**config.mk**
```make
export PLATFORM = ihp-sg13g2
export DESIGN_NAME = display_source_select
export DESIGN_NICKNAME = d
export VERILOG_FILES = /design/src/rtl/display_source_select_pkg.sv /design/src/rtl/button_debounce.sv /design/src/rtl/display_source_select.sv
export SDC_FILE = /design/constraint.sdc
export NUM_CORES = 1
export LEC_CHECK = 0
export ABC_AREA = 1
export BUFFER_PORTS_ARGS = -buffer_cell sg13g2_buf_2
export CORE_AREA = 22 22 134 137
export DETAILED_ROUTE_END_ITERATION = 16
export DIE_AREA = 0 0 156 159
export GPL_ROUTABILITY_DRIVEN = 1
export PLACE_DENSITY = 0.86
export SYNTH_ARGS = -nofsm -noshare
export SYNTH_HDL_FRONTEND = slang
export SYNTH_SLANG_ARGS = --single-unit
```
**constraint.sdc**
```tcl
create_clock -name Clk -period 4.1 [get_ports Clk]
set_clock_uncertainty 0.2 [all_clocks]
set_input_delay 0.615 -clock Clk [delete_from_list [all_inputs] [get_ports Clk]]
set_output_delay 0.615 -clock Clk [all_outputs]
set_load 0.01 [all_outputs]
```
**src/rtl/display_source_select_pkg.sv**
```systemverilog
// -----------------------------------------------------------------------------
// display_source_select_pkg
// Shared constants for the display source selector: the view-mode encodings
// shown on the LEDs, and the saturation ceiling of the write counter.
// -----------------------------------------------------------------------------
package display_source_select_pkg;

   localparam logic [1:0]  MODE_PC_DATA = 2'd0;  // B = PC[7:0],        A = data[7:0]
   localparam logic [1:0]  MODE_DATA_LO = 2'd1;  // B = data[15:8],     A = data[7:0]
   localparam logic [1:0]  MODE_DATA_HI = 2'd2;  // B = data[31:24],    A = data[23:16]
   localparam logic [1:0]  MODE_COUNT   = 2'd3;  // B = count[15:8],    A = count[7:0]

   localparam logic [15:0] WRCOUNT_MAX  = 16'hFFFF;

endpackage

```
**src/rtl/button_debounce.sv**
```systemverilog
// -----------------------------------------------------------------------------
// button_debounce
// Two-flop synchronizer plus counter debouncer for a raw push-button, with a
// registered one-cycle pulse on every accepted press (rising level only).
// Ports:
//   Clk    in   system clock
//   Reset  in   asynchronous active-high reset
//   Btn    in   raw asynchronous button level
//   Pulse  out  one-cycle pulse, one clock after the debounced level rises
// -----------------------------------------------------------------------------
module button_debounce #(
   parameter int unsigned DEBOUNCE_CYCLES = 1000000
) (
   input  logic Clk,
   input  logic Reset,
   input  logic Btn,
   output logic Pulse
);

   localparam int unsigned CW = $clog2(DEBOUNCE_CYCLES);
   localparam logic [CW-1:0] CNT_LAST = CW'(DEBOUNCE_CYCLES - 1);

   logic          s1_q, s2_q;
   logic          stable_q, stable_d;
   logic          prev_q;
   logic          pulse_q;
   logic [CW-1:0] cnt_q, cnt_d;

   // The counter only runs while the synchronized level disagrees with the
   // accepted level; any agreement (a bounce back) restarts the count.
   always_comb begin
      stable_d = stable_q;
      cnt_d    = '0;
      if (s2_q != stable_q) begin
         if (cnt_q == CNT_LAST) stable_d = s2_q;
         else                   cnt_d    = cnt_q + CW'(1);
      end
   end

   always_ff @(posedge Clk or posedge Reset) begin
      if (Reset) begin
         s1_q     <= 1'b0;
         s2_q     <= 1'b0;
         stable_q <= 1'b0;
         cnt_q    <= '0;
         prev_q   <= 1'b0;
         pulse_q  <= 1'b0;
      end else begin
         s1_q     <= Btn;
         s2_q     <= s1_q;
         stable_q <= stable_d;
         cnt_q    <= cnt_d;
         // Edge detect on the registered level so the pulse is itself a
         // flop output, one cycle after Stable rises.
         prev_q   <= stable_q;
         pulse_q  <= stable_q & ~prev_q;
      end
   end

   assign Pulse = pulse_q;

endmodule

```
**src/rtl/display_source_select.sv**
```systemverilog
// -----------------------------------------------------------------------------
// display_source_select
// Feeds the two-byte seven-segment display: a debounced button steps through
// four view modes, datapath writes are captured and counted (saturating), and
// the selected bytes are registered onto NumberA/NumberB.
// Ports:
//   Clk        in   system clock
//   Reset      in   asynchronous active-high reset
//   BtnNext    in   raw button, each press advances the view mode
//   WrEn       in   datapath register-write strobe
//   WrData     in   datapath write data, captured when WrEn=1
//   PC         in   current program counter (live)
//   NumberA    out  lower display byte
//   NumberB    out  upper display byte
//   Mode       out  current view mode
//   StepPulse  out  one-cycle pulse per accepted press
// -----------------------------------------------------------------------------
module display_source_select
   import display_source_select_pkg::*;
#(
   parameter int unsigned DEBOUNCE_CYCLES = 1000000,
   parameter int unsigned NUM_WIDTH       = 8
) (
   input  logic                 Clk,
   input  logic                 Reset,
   input  logic                 BtnNext,
   input  logic                 WrEn,
   input  logic [31:0]          WrData,
   input  logic [31:0]          PC,
   output logic [NUM_WIDTH-1:0] NumberA,
   output logic [NUM_WIDTH-1:0] NumberB,
   output logic [1:0]           Mode,
   output logic                 StepPulse
);

   logic                 step;
   logic [1:0]           mode_q;
   logic [31:0]          cap_q;
   logic [15:0]          wrcnt_q;
   logic [NUM_WIDTH-1:0] num_a_q, num_a_d;
   logic [NUM_WIDTH-1:0] num_b_q, num_b_d;
   logic                 unused_pc_hi;

   assign unused_pc_hi = ^PC[31:8];

   button_debounce #(.DEBOUNCE_CYCLES(DEBOUNCE_CYCLES)) u_btn (
      .Clk   (Clk),
      .Reset (Reset),
      .Btn   (BtnNext),
      .Pulse (step)
   );

   always_comb begin
      num_a_d = cap_q[7:0];
      num_b_d = PC[7:0];
      case (mode_q)
         MODE_PC_DATA: begin num_b_d = PC[7:0];        num_a_d = cap_q[7:0];   end
         MODE_DATA_LO: begin num_b_d = cap_q[15:8];    num_a_d = cap_q[7:0];   end
         MODE_DATA_HI: begin num_b_d = cap_q[31:24];   num_a_d = cap_q[23:16]; end
         MODE_COUNT:   begin num_b_d = wrcnt_q[15:8];  num_a_d = wrcnt_q[7:0]; end
         default:      ;
      endcase
   end

   always_ff @(posedge Clk or posedge Reset) begin
      if (Reset) begin
         mode_q  <= MODE_PC_DATA;
         cap_q   <= '0;
         wrcnt_q <= '0;
         num_a_q <= '0;
         num_b_q <= '0;
      end else begin
         // 2-bit add wraps 3 -> 0 on its own.
         if (step) mode_q <= mode_q + 2'd1;
         if (WrEn) begin
            cap_q <= WrData;
            if (wrcnt_q != WRCOUNT_MAX) wrcnt_q <= wrcnt_q + 16'd1;
         end
         num_a_q <= num_a_d;
         num_b_q <= num_b_d;
      end
   end

   assign NumberA   = num_a_q;
   assign NumberB   = num_b_q;
   assign Mode      = mode_q;
   assign StepPulse = step;

endmodule
```
==> metrics.sh, run 1 <==
POST-PLACE-WS_NS=1.737
CTS-ROOT-BUF='sg13g2_buf_4'
SETUP.WORST_PATH.CLASS='reg2reg'
SYN-NUM-NETS=437
VIOLATED_CHECKS='fanout limit'
GRT_START_MAX_NET_PINS=17
RSZ0062_AT_GRT='no'
CP.ARRIVAL_NS=2.38
SYNTH.CELL_AREA_UM2=7160
SETUP_VIOL=0
POST_SYNTH_NUM_CELL_TYPES=20
LAYOUT-AREA-OVERHEAD-VS-SYNTH_PCT=15.61
SETUP_TNS_NS=0
FINAL_ANTENNA_NET_COUNT=0
TAPCELL.INSERTED=0
MAXSLEWHEADROOM_PCT=84.09
MAXCLOCKFREQUENCY_GHz=0.4224
POST-SYNTH-TOP-AREA-FRACTION_PCT=62.27
ROUTE.DETAILED.WL_PER_INST_UM=25.88
FANOUT_VIOLATIONS=1
CRITPATHCAPTURETYPE='register'
FIRSTDRTPASSITERS=4
FIRST_GLOBAL_VIAS=2931
CLOCK_SINKS=91
CLK_PIN_SLEW_NS=0.03
DPL.HPWL_MM=9.638
NUMCTSBUFFERS=17
CAP_VIOL_MAX_COUNT=0
INSERTION_DELAY_NS=0.33
CORE_REGION_AREA_UM2=12680
ROW_COUNT=30
GRT_PASS1_WL_MM=19.50
SYNTH_WARN=1
HOLD_VIOLATIONS=0
DRT_DRC_VIOLATIONS_LEFT=0
DIODES=0
YS_TOP_CELLS_BY_AREA='sg13g2_dfrbpq_1 62%, sg13g2_mux2_1 8.4%, sg13g2_nand2_1 7.4%'
YOSYS_REGISTER_BITS=91
DEEPEST_CLOCK_PATH_BUFFER_COUNT=2
AVGVIACOUNTPERCELL=6.021
GRT_ANTENNA_BEFORE_REPAIR=0
FINAL_NETS=538
POSTLAYOUTSETUPSLACKWORST_NS=1.733
VIAS=2848
IOS=87
MAX_IR_DROP_VDD_mV=2.402
DIE_W_UM=156
SYN_AREA_PER_CELL_UM2=19.40
FP.DIEAREA_UM2=24800
DRT-TOTAL-WL_MM=12.24
POST_ROUTE_CELLS_DRIVE_ABOVE_1_SHARE_PCT=18.60
FLOORPLAN.INITIALDENSITY_PCT=56.45
R2R_START='wrcnt_q[0]'
CRITICAL_PATH_FANOUT_MAX=8
YS_SEQ_AREA_SHARE_PCT=62.27
FINALWORSTPATHREQUIREDPERIOD_NS=2.367
FINAL-MAX-SLEW-VIOLATION-COUNT=0
HP-CLASS='reg2reg'
GRT-OVFL-TOTAL=0
WORST-ENDPOINT-REQUIRED_NS=4.11
SYN_INST=369
POWER_DENSITY_nW_PER_UM2=232.4
HOLD_START='u_btn.prev_q'
RUN_STATUS='complete, but fails checks'
WORST_SETUP_PATH_START_KIND='register'
SYNTH_LARGEST_AREA_CELL='sg13g2_dfrbpq_1'
DETAILEDROUTE.FIRSTITERATIONVIOLATIONS=225
WORST_PIN_SLEW_NS=0.3989
SETUP.WORST_PATH.START='wrcnt_q[0]'
PERIOD_SHARE_PCT=57.74
QUANTITY_OF_I_O_BUFFERS_INSERTED_ON_PORTS=62
N_FILL_CELL=565
DIEHEIGHT_UM=159
GRTUSAGETOTAL_PCT=6.923
TRITONCTS='built'
GP_CONGESTION=0.4862
POWER.LEAKAGE_nW=334.9
CTS_MAX_LEVEL=4
## path summary, 6_finish.rpt
path | cells after the start | slack (ns) | endpoint
setup / recovery | 15 | 1.73 | wrcnt_q[1]
hold / removal | 1 | 0.03 | u_btn.Pulse
setup reg to reg | 15 | 1.73 | wrcnt_q[1]
hold reg to reg | 1 | 0.03 | u_btn.Pulse
max in group asynchronous | 6 | 2.36 | wrcnt_q[1]
min in group asynchronous | 2 | 0.38 | cap_q[19]
## logic make-up after synthesis
| family | share of synthesized area, % |
|---|---|
| XOR/XNOR | 3.244 |
| AO/OA/AOI/OAI | 2.805 |
| buffers and inverters | 3.472 |
| AND/OR/NAND/NOR | 19.84 |
| multiplexers | 8.364 |
| flip-flops | 62.27 |
## synth_stat cells
library cell and number:
sg13g2_mux2_1 33, sg13g2_and2_1 1, sg13g2_nor2_1 23, sg13g2_buf_2 1, sg13g2_nor3_1 24, sg13g2_dfrbpq_1 91
sg13g2_nand3_1 26, sg13g2_nand4_1 7, sg13g2_nor4_1 3, sg13g2_nand2_2 4, sg13g2_nor2b_1 5, sg13g2_xnor2_1 8
sg13g2_nand2_1 73, sg13g2_nor2b_2 5, sg13g2_o21ai_1 3, sg13g2_xor2_1 8, sg13g2_buf_8 1, sg13g2_a22oi_1 16
sg13g2_buf_1 8, sg13g2_inv_1 29
## stage by stage
step	utilization (%)	total power [W]	cell area [µm²]	std cells	hold slack [ns]
2_1_floorplan	-	0.001384	7160	369	-0.01642
3_3_place_gp	61.83	0.001420	7842	450	-0.01539
3_5_place_dp	61.83	0.001428	7842	450	-0.01379
4_1_cts	65.26	0.001936	8277	473	0.03162
5_1_grt	65.26	0.001982	8277	473	0.03648
6_report	65.26	0.001924	8277	473	0.03018
## worst max-delay path, cell delays in order, from the launching register on
cell and delay [ns]:
sg13g2_dfrbpq_1 0.23, sg13g2_nand3_1 0.16, sg13g2_nor2b_2 0.10, sg13g2_nand2_2 0.08, sg13g2_nor2b_2 0.08, sg13g2_nand3_1 0.15
sg13g2_nor2b_2 0.10, sg13g2_nand2_2 0.08, sg13g2_nor2b_2 0.08, sg13g2_nand2_2 0.07, sg13g2_nor2b_2 0.08, sg13g2_nand4_1 0.35
sg13g2_nand2_2 0.17, sg13g2_buf_1 0.20, sg13g2_nand2_1 0.08, sg13g2_nand2_1 0.05
## metal layers
layer   up-vias  global-route usage [%]  routed length (µm)
Metal5        -                       0                   0
Metal4        0                       0                 337
Metal3       58                   9.379                4667
Metal2     1278                   19.43                7234
Metal1     1512                       -                   -
## timing repair
action	CTS	global route
endpoints found under the hold margin	1	0
setup buffers	0	0
gates resized for setup	0	0
hold buffers	1	0
## state kept, by name, summed over array words and instances, names as in the netlist, 2 cells and up
register and flops:
Mode 2, NumberA 8, NumberB 8, cap_q 32, wrcnt_q 16, u_btn.cnt_q 20
## layout by cell type, fill, tap and decap left out
cell type and count:
sg13g2_dfrbpq_1 91, sg13g2_nand2_1 73, sg13g2_buf_2 62, sg13g2_inv_1 34, sg13g2_mux2_1 33, sg13g2_buf_1 29, sg13g2_nand3_1 26, sg13g2_nor3_1 24
sg13g2_nor2_1 23, sg13g2_a22oi_1 16, sg13g2_buf_8 16, sg13g2_xor2_1 8, sg13g2_xnor2_1 8, sg13g2_nand4_1 7, sg13g2_nor2b_1 5, sg13g2_nor2b_2 5
sg13g2_nand2_2 4, sg13g2_nor4_1 3, sg13g2_o21ai_1 3, sg13g2_and2_1 1, sg13g2_buf_4 1, sg13g2_dlygate4sd3_1 1
## area by class of cell
| type | count | area, µm² | share of cell area, % |
|---|---|---|---|
| sequential | 91 | 4458 | 53.86 |
| multi-input combinational | 239 | 2453 | 29.64 |
| timing repair buffer | 92 | 789.3 | 9.535 |
| clock buffer | 17 | 391.9 | 4.735 |
| inverter | 29 | 157.9 | 1.907 |
| clock inverter | 5 | 27.22 | 0.3288 |
## report_power, final
group	internal, W	switching [W]
logic	0.0000671	0.0000522
registers	0.00127	0.0000314
clock network	0.000298	0.000209
total	0.00163	0.000293
(Power assumes the default switching activity.)
==> run 2: changes to the inputs <==
--- a/config.mk
+++ b/config.mk
@@ -7,11 +7,11 @@
 export LEC_CHECK = 0
 export ABC_AREA = 1
 export BUFFER_PORTS_ARGS = -buffer_cell sg13g2_buf_2
-export CORE_AREA = 22 22 134 137
+export CORE_AREA = 22 22 144 147
 export DETAILED_ROUTE_END_ITERATION = 16
-export DIE_AREA = 0 0 156 159
+export DIE_AREA = 0 0 166 169
 export GPL_ROUTABILITY_DRIVEN = 1
-export PLACE_DENSITY = 0.86
+export PLACE_DENSITY = 0.77
 export SYNTH_ARGS = -nofsm -noshare
 export SYNTH_HDL_FRONTEND = slang
 export SYNTH_SLANG_ARGS = --single-unit
==> constraint.sdc (replaced) <==
create_clock -name Clk -period 2.05 [get_ports Clk]
set_clock_uncertainty 0.2 [all_clocks]
set_input_delay 0.3075 -clock Clk [delete_from_list [all_inputs] [get_ports Clk]]
set_output_delay 0.3075 -clock Clk [all_outputs]
set_load 0.01 [all_outputs]
==> metrics.sh, run 2 (synthesis gave the netlist of run 1 again) <==
GRTUSAGETOTAL_PCT=6.456
DRT-TOTAL-WL_MM=13.17
CLK_PIN_SLEW_NS=0.03
SWSHARE_PCT=15.46
TOTAL_POWER_W=0.003920
CRITICAL_PATH_FANOUT_MAX=4
SETUP.WORST_PATH.CLASS='reg2reg'
WORST_SETUP_PATH_START_KIND='register'
LAYOUT.CELL_AREA.NON_FILLER_UM2=9076
MAX_IR_DROP_VDD_mV=8.525
FINALWORSTPATHREQUIREDPERIOD_NS=1.912
PLACE_AREA_UM2=7956
GRT-OVFL-TOTAL=0
LEADING_CELL_TYPES_IN_THE_LAYOUT_FILL_AND_TAPS_EXCLUDED='91 x sg13g2_dfrbpq_1, 73 x sg13g2_nand2_1, 65 x sg13g2_buf_2'
TOP_REGS='cap_q: 32 flops, u_btn.cnt_q: 20 flops, wrcnt_q: 16 flops'
REGISTER_AREA_UM2=4458
CTS-ROOT-BUF='sg13g2_buf_4'
FLOORPLAN.INITIALDENSITY_PCT=48.55
FINAL_ANTENNA_NET_COUNT=0
FF2FF_SETUP_SLACK_NS=0.14
ROW_COUNT=32
HOLD_START='PC[3]'
FIRST_GLOBAL_VIAS=3091
POST_ROUTE_CELLS_DRIVE_ABOVE_1_SHARE_PCT=17.96
POWER_DENSITY_nW_PER_UM2=431.9
INSERTION_DELAY_NS=0.33
WORST-R2R-CELL-COUNT=10
NUMBER_OF_FLIP_FLOPS_IN_THE_LARGEST_REGISTER=32
POST-PLACE-WS_NS=0.06761
ROUTE.DETAILED.WL_PER_INST_UM=24.89
REGISTERS.TOP_BY_FF_COUNT='cap_q'
MAXCLOCKFREQUENCY_GHz=0.5231
GRT_PASS1_WL_MM=20.64
DIODES=0
REG2REG_TO='u_btn.cnt_q[19]'
WORSTHOLDPATHCELLS=3
MULTI_INPUT_COMB_AREA_UM2=2460
FANOUT_VIOLATIONS=1
DEEPEST_CLOCK_PATH_BUFFER_COUNT=2
DPL.HPWL_MM=9.356
CAP_VIOL_MAX_COUNT=0
PWR-SHARE-CLK_PCT=25.9
CP.ARRIVAL_NS=1.92
NETSWITCHINGPOWER_W=0.0006058
POSTLAYOUTSETUPSLACKWORST_NS=0.1382
FINAL-MAX-SLEW-VIOLATION-COUNT=0
INTERNAL-POWER_W=0.003313
HP-CLASS='in2reg'
DRT_DRC_VIOLATIONS_LEFT=0
MOSTFREQUENTLAYOUTCELL='sg13g2_dfrbpq_1'
WORST-ENDPOINT-REQUIRED_NS=2.06
POWER.LEAKAGE_nW=423.1
FINAL_NETS=594
GRT_START_MAX_NET_PINS=17
DIE_W_UM=166
CORE_REGION_AREA_UM2=14750
GP_CONGESTION=0.5203
CRITPATHCAPTURETYPE='register'
MAXSLEWHEADROOM_PCT=86.82
N_FILL_CELL=712
R2R_START='u_btn.cnt_q[0]'
LAYOUT-AREA-OVERHEAD-VS-SYNTH_PCT=26.76
VIAS=3053
FINAL.HOLD.WORST_SLACK_NS=0.02472
AVGVIACOUNTPERCELL=5.771
TAPCELL.INSERTED=0
FP.DIEAREA_UM2=28050
VIOLATED_CHECKS='fanout limit'
MIN_TO='NumberB[3]'
HOLD_VIOLATIONS=0
RUN_STATUS='complete, but fails checks'
QUANTITY_OF_I_O_BUFFERS_INSERTED_ON_PORTS=62
NUMCTSBUFFERS=17
DETAILEDROUTE.FIRSTITERATIONVIOLATIONS=209
SETUP_TNS_NS=0
SETUP_VIOL=0
CTS_MAX_LEVEL=4
GRT_ANTENNA_BEFORE_REPAIR=0
WORST_PIN_SLEW_NS=0.3304
PERIOD_SHARE_PCT=93.26
POWER.COMBINATIONAL.FRACTION_PCT=8.3
FIRSTDRTPASSITERS=4
IOS=87
FLOP_PWR_SHARE_PCT=65.8
DIEHEIGHT_UM=169
TRITONCTS='built'
CLOCK_SINKS=91
## run 2: changes by cell type in the layout (fill, tap and decap cells not counted), sizes merged
cell	previous run	this run
dlygate4sd3	1	40
buf	108	125
## run 2: timing repair
| item | in CTS | in global routing |
|---|---|---|
| hold buffers | 40 | 0 |
| endpoints found under the hold margin | 40 | 0 |
| endpoints found under the setup margin | 0 | 17 |
| setup buffers | 0 | 5 |
| resized for setup | 0 | 1 |
## run 2: routing by layer
layer	track usage, %	vias up	wire length, µm
Metal4	0	0	352
Metal5	0	-	0
Metal3	8.963	72	5139
Metal2	18.06	1343	7677
Metal1	-	1638	-
## run 2: cell type report
class / instances / share of cell area (%)
inverter: 29 / 1.759
clock inverter: 5 / 0.2999
clock buffer: 17 / 4.318
multi-input combinational: 239 / 27.11
timing repair buffer: 148 / 17.39
sequential: 91 / 49.12
## run 2: through the flow
step | instances | util, %
after floorplan | 369 | -
after global placement | 462 | 53.95
after detailed placement | 462 | 53.95
after CTS | 524 | 61.22
after global routing | 529 | 61.54
final | 529 | 61.54
## run 2: critical path, stage by stage, from the launching register on
cell,delay (ns)
sg13g2_dfrbpq_1,0.21
sg13g2_nand2_1,0.09
sg13g2_nor3_1,0.17
sg13g2_nand4_1,0.22
sg13g2_nor3_2,0.16
sg13g2_nand4_1,0.16
sg13g2_nor3_1,0.16
sg13g2_nand3_1,0.17
sg13g2_nor3_1,0.16
sg13g2_nor2b_1,0.06
sg13g2_nor2_1,0.05
## run 2: power by group through the flow
stage                     clock network [W]  logic (W)  registers, W
after floorplan                           0   0.000154       0.00261
after global placement                    0   0.000260       0.00260
after detailed placement                  0   0.000267       0.00260
after CTS                           0.00103   0.000318       0.00258
after global routing                0.00110   0.000356       0.00259
final                               0.00101   0.000327       0.00258
## run 2: worst max path at each step
stage	from	endpoint	slack, ns	depth (start not counted)
after floorplan	wrcnt_q[0]	wrcnt_q[0]	0.19	14
after global placement	wrcnt_q[2]	wrcnt_q[0]	0.15	15
after detailed placement	wrcnt_q[2]	wrcnt_q[0]	0.07	15
after CTS	wrcnt_q[2]	wrcnt_q[0]	0.05	15
after global routing	u_btn.cnt_q[0]	u_btn.cnt_q[19]	-0.006	10
final	u_btn.cnt_q[0]	u_btn.cnt_q[19]	0.14	10
==> run 3: changes to the inputs <==
--- a/config.mk
+++ b/config.mk
@@ -11,6 +11,7 @@
 export DETAILED_ROUTE_END_ITERATION = 16
 export DIE_AREA = 0 0 166 169
 export GPL_ROUTABILITY_DRIVEN = 1
+export HOLD_SLACK_MARGIN = 0.06
 export PLACE_DENSITY = 0.77
 export SYNTH_ARGS = -nofsm -noshare
 export SYNTH_HDL_FRONTEND = slang
==> metrics.sh, run 3 (synthesis gave the netlist of run 1 again) <==
RUN_STATUS='complete, but fails checks'
VIOLATED_CHECKS='fanout limit'
IOS=87
GP_CONGESTION=0.5203
POWER.LEAKAGE_nW=419.6
DPL.HPWL_MM=9.356
MAXSLEWHEADROOM_PCT=86.59
SETUP_VIOL=0
CRITICAL_PATH_FANOUT_MAX=4
FINAL_NETS=602
NUMCTSBUFFERS=17
DEEPEST_CLOCK_PATH_BUFFER_COUNT=2
POST_ROUTE_CELLS_DRIVE_ABOVE_1_SHARE_PCT=17.69
GRT_START_MAX_NET_PINS=17
NUMBER_OF_FLIP_FLOPS_IN_THE_LARGEST_REGISTER=32
POWER_DENSITY_nW_PER_UM2=427.3
MOSTFREQUENTLAYOUTCELL='sg13g2_dfrbpq_1'
R2R_START='u_btn.cnt_q[0]'
CP.ARRIVAL_NS=1.92
SUM_OF_ROUTED_WIRE_SEGMENTS_ON_METAL2_MM=7.711
WORST_PIN_SLEW_NS=0.3361
PATH_CELLS='nand2_1 -> nor3_1 -> nand4_1 -> nor3_2 -> nand4_1 -> nor3_1 -> nand3_1 -> nor3_1 -> nor2b_1 -> nor2_1'
GRT_ANTENNA_BEFORE_REPAIR=0
SETUP.WORST_PATH.START='u_btn.cnt_q[0]'
WORST-ENDPOINT-REQUIRED_NS=2.06
MAX_IR_DROP_VDD_mV=9.388
REGISTERS.TOP_BY_FF_COUNT='cap_q'
ROUTED_WIRE_LENGTH_ON_METAL4_UM=732
FINALWORSTPATHREQUIREDPERIOD_NS=1.911
FP.DIEAREA_UM2=28050
FANOUT_VIOLATIONS=1
TOP_REGS='cap_q: 32 flops, u_btn.cnt_q: 20 flops, wrcnt_q: 16 flops'
DRT_DRC_VIOLATIONS_LEFT=0
WORST_SETUP_PATH_START_KIND='register'
HP-CLASS='in2reg'
DRT-TOTAL-WL_MM=13.61
VIAS=3144
INSERTION_DELAY_NS=0.33
FINISH.UTILIZATION_PCT=62.43
HOLD_VIOLATIONS=0
SETUP.WORST_PATH.CLASS='reg2reg'
CTS-ROOT-BUF='sg13g2_buf_4'
CLOCK_SINKS=91
WORST_PATH_MOST_REPEATED_CELL='sg13g2_nor3_1'
PERIOD_SHARE_PCT=93.21
FIRST_GLOBAL_VIAS=3149
DIE_W_UM=166
CORE_REGION_AREA_UM2=14750
FIRSTDRTPASSITERS=4
CLK_PIN_SLEW_NS=0.03
SETUP_TNS_NS=0
GRT_PASS1_WL_MM=21.08
CTS_MAX_LEVEL=4
HOLD_START='WrEn'
LAYOUT-AREA-OVERHEAD-VS-SYNTH_PCT=28.59
FLOORPLAN.INITIALDENSITY_PCT=48.55
DETAILEDROUTE.FIRSTITERATIONVIOLATIONS=177
GRT-OVFL-TOTAL=0
TAPCELL.INSERTED=0
CP_SLOWEST_STAGE_DELAY_NS=0.22
CAP_VIOL_MAX_COUNT=0
FINAL_ANTENNA_NET_COUNT=0
ROW_COUNT=32
AVGVIACOUNTPERCELL=5.855
MAXCLOCKFREQUENCY_GHz=0.5234
LEADING_CELL_TYPES_IN_THE_LAYOUT_FILL_AND_TAPS_EXCLUDED='91 x sg13g2_dfrbpq_1, 73 x sg13g2_nand2_1, 65 x sg13g2_buf_2'
ROUTE.DETAILED.WL_PER_INST_UM=25.35
DIEHEIGHT_UM=169
CRITPATHSLOWESTCELL='sg13g2_nand4_1'
QUANTITY_OF_I_O_BUFFERS_INSERTED_ON_PORTS=62
GRTUSAGETOTAL_PCT=6.638
FINAL-MAX-SLEW-VIOLATION-COUNT=0
CRITPATHCAPTURETYPE='register'
WL_METAL3_MM=5.170
DIODES=0
TRITONCTS='built'
## run 3: cell count changes in the layout (fill, tap and decap cells not counted)
cell	previous run	this run
sg13g2_dlygate4sd3_1	40	48
## run 3: final timing paths
kind / end / slack [ns] / cells after the start
setup reg to reg: u_btn.cnt_q[19] / 0.14 / 10
setup / recovery: u_btn.cnt_q[19] / 0.14 / 10
hold / removal: cap_q[0] / 0.08 / 2
max in group asynchronous: NumberB[2] / 1.15 / 4
hold reg to reg: Mode[0] / 0.10 / 1
min in group asynchronous: wrcnt_q[10] / 0.19 / 3
## run 3: metrics by stage
stage	setup slack, ns	std cells	hold WS (ns)	power (W)	area (µm²)
global placement	0.1484	462	-0.01508	0.002858	7956
finish	0.1393	537	0.07501	0.003934	9206
floorplan	0.1925	369	-0.01642	0.002761	7161
global route	-0.007777	537	0.06970	0.004057	9206
detailed placement	0.06761	462	-0.01523	0.002868	7956
CTS	0.05239	532	0.07213	0.003942	9159
## run 3: cell type report
cell class / count / area, µm²
clock buffers: 17 / 391.9
multi-input cells: 239 / 2460
clock inverters: 5 / 27.22
inverters: 29 / 159.7
fillers: 697 / 5541
repair buffers: 156 / 1709
flip-flops and latches: 91 / 4458
## run 3: critical path, delay by kind of cell (launching register included)
kind	cells	cell delay, ns
and+or+nand+nor	10	1.39
DFF	1	0.21
## run 3: per-layer routing
layer	global-route usage (%)	vias up	part of all wire [%]
Metal1	-	1645	-
Metal2	18.78	1405	57
Metal3	9.061	94	38
Metal4	0	0	5.4
Metal5	0	-	0
## run 3: power breakdown
group	switching (W)	internal, W
logic	0.000143	0.000197
registers	0.0000482	0.00253
clock network	0.000419	0.000595
total	0.000610	0.00332
## run 3: what timing repair did
| item | in CTS | in global routing |
|---|---|---|
| setup endpoints to repair | 0 | 18 |
| endpoints found under the hold margin | 44 | 0 |
| resized for setup | 0 | 1 |
| setup buffers | 0 | 5 |
| hold buffers | 48 | 0 |
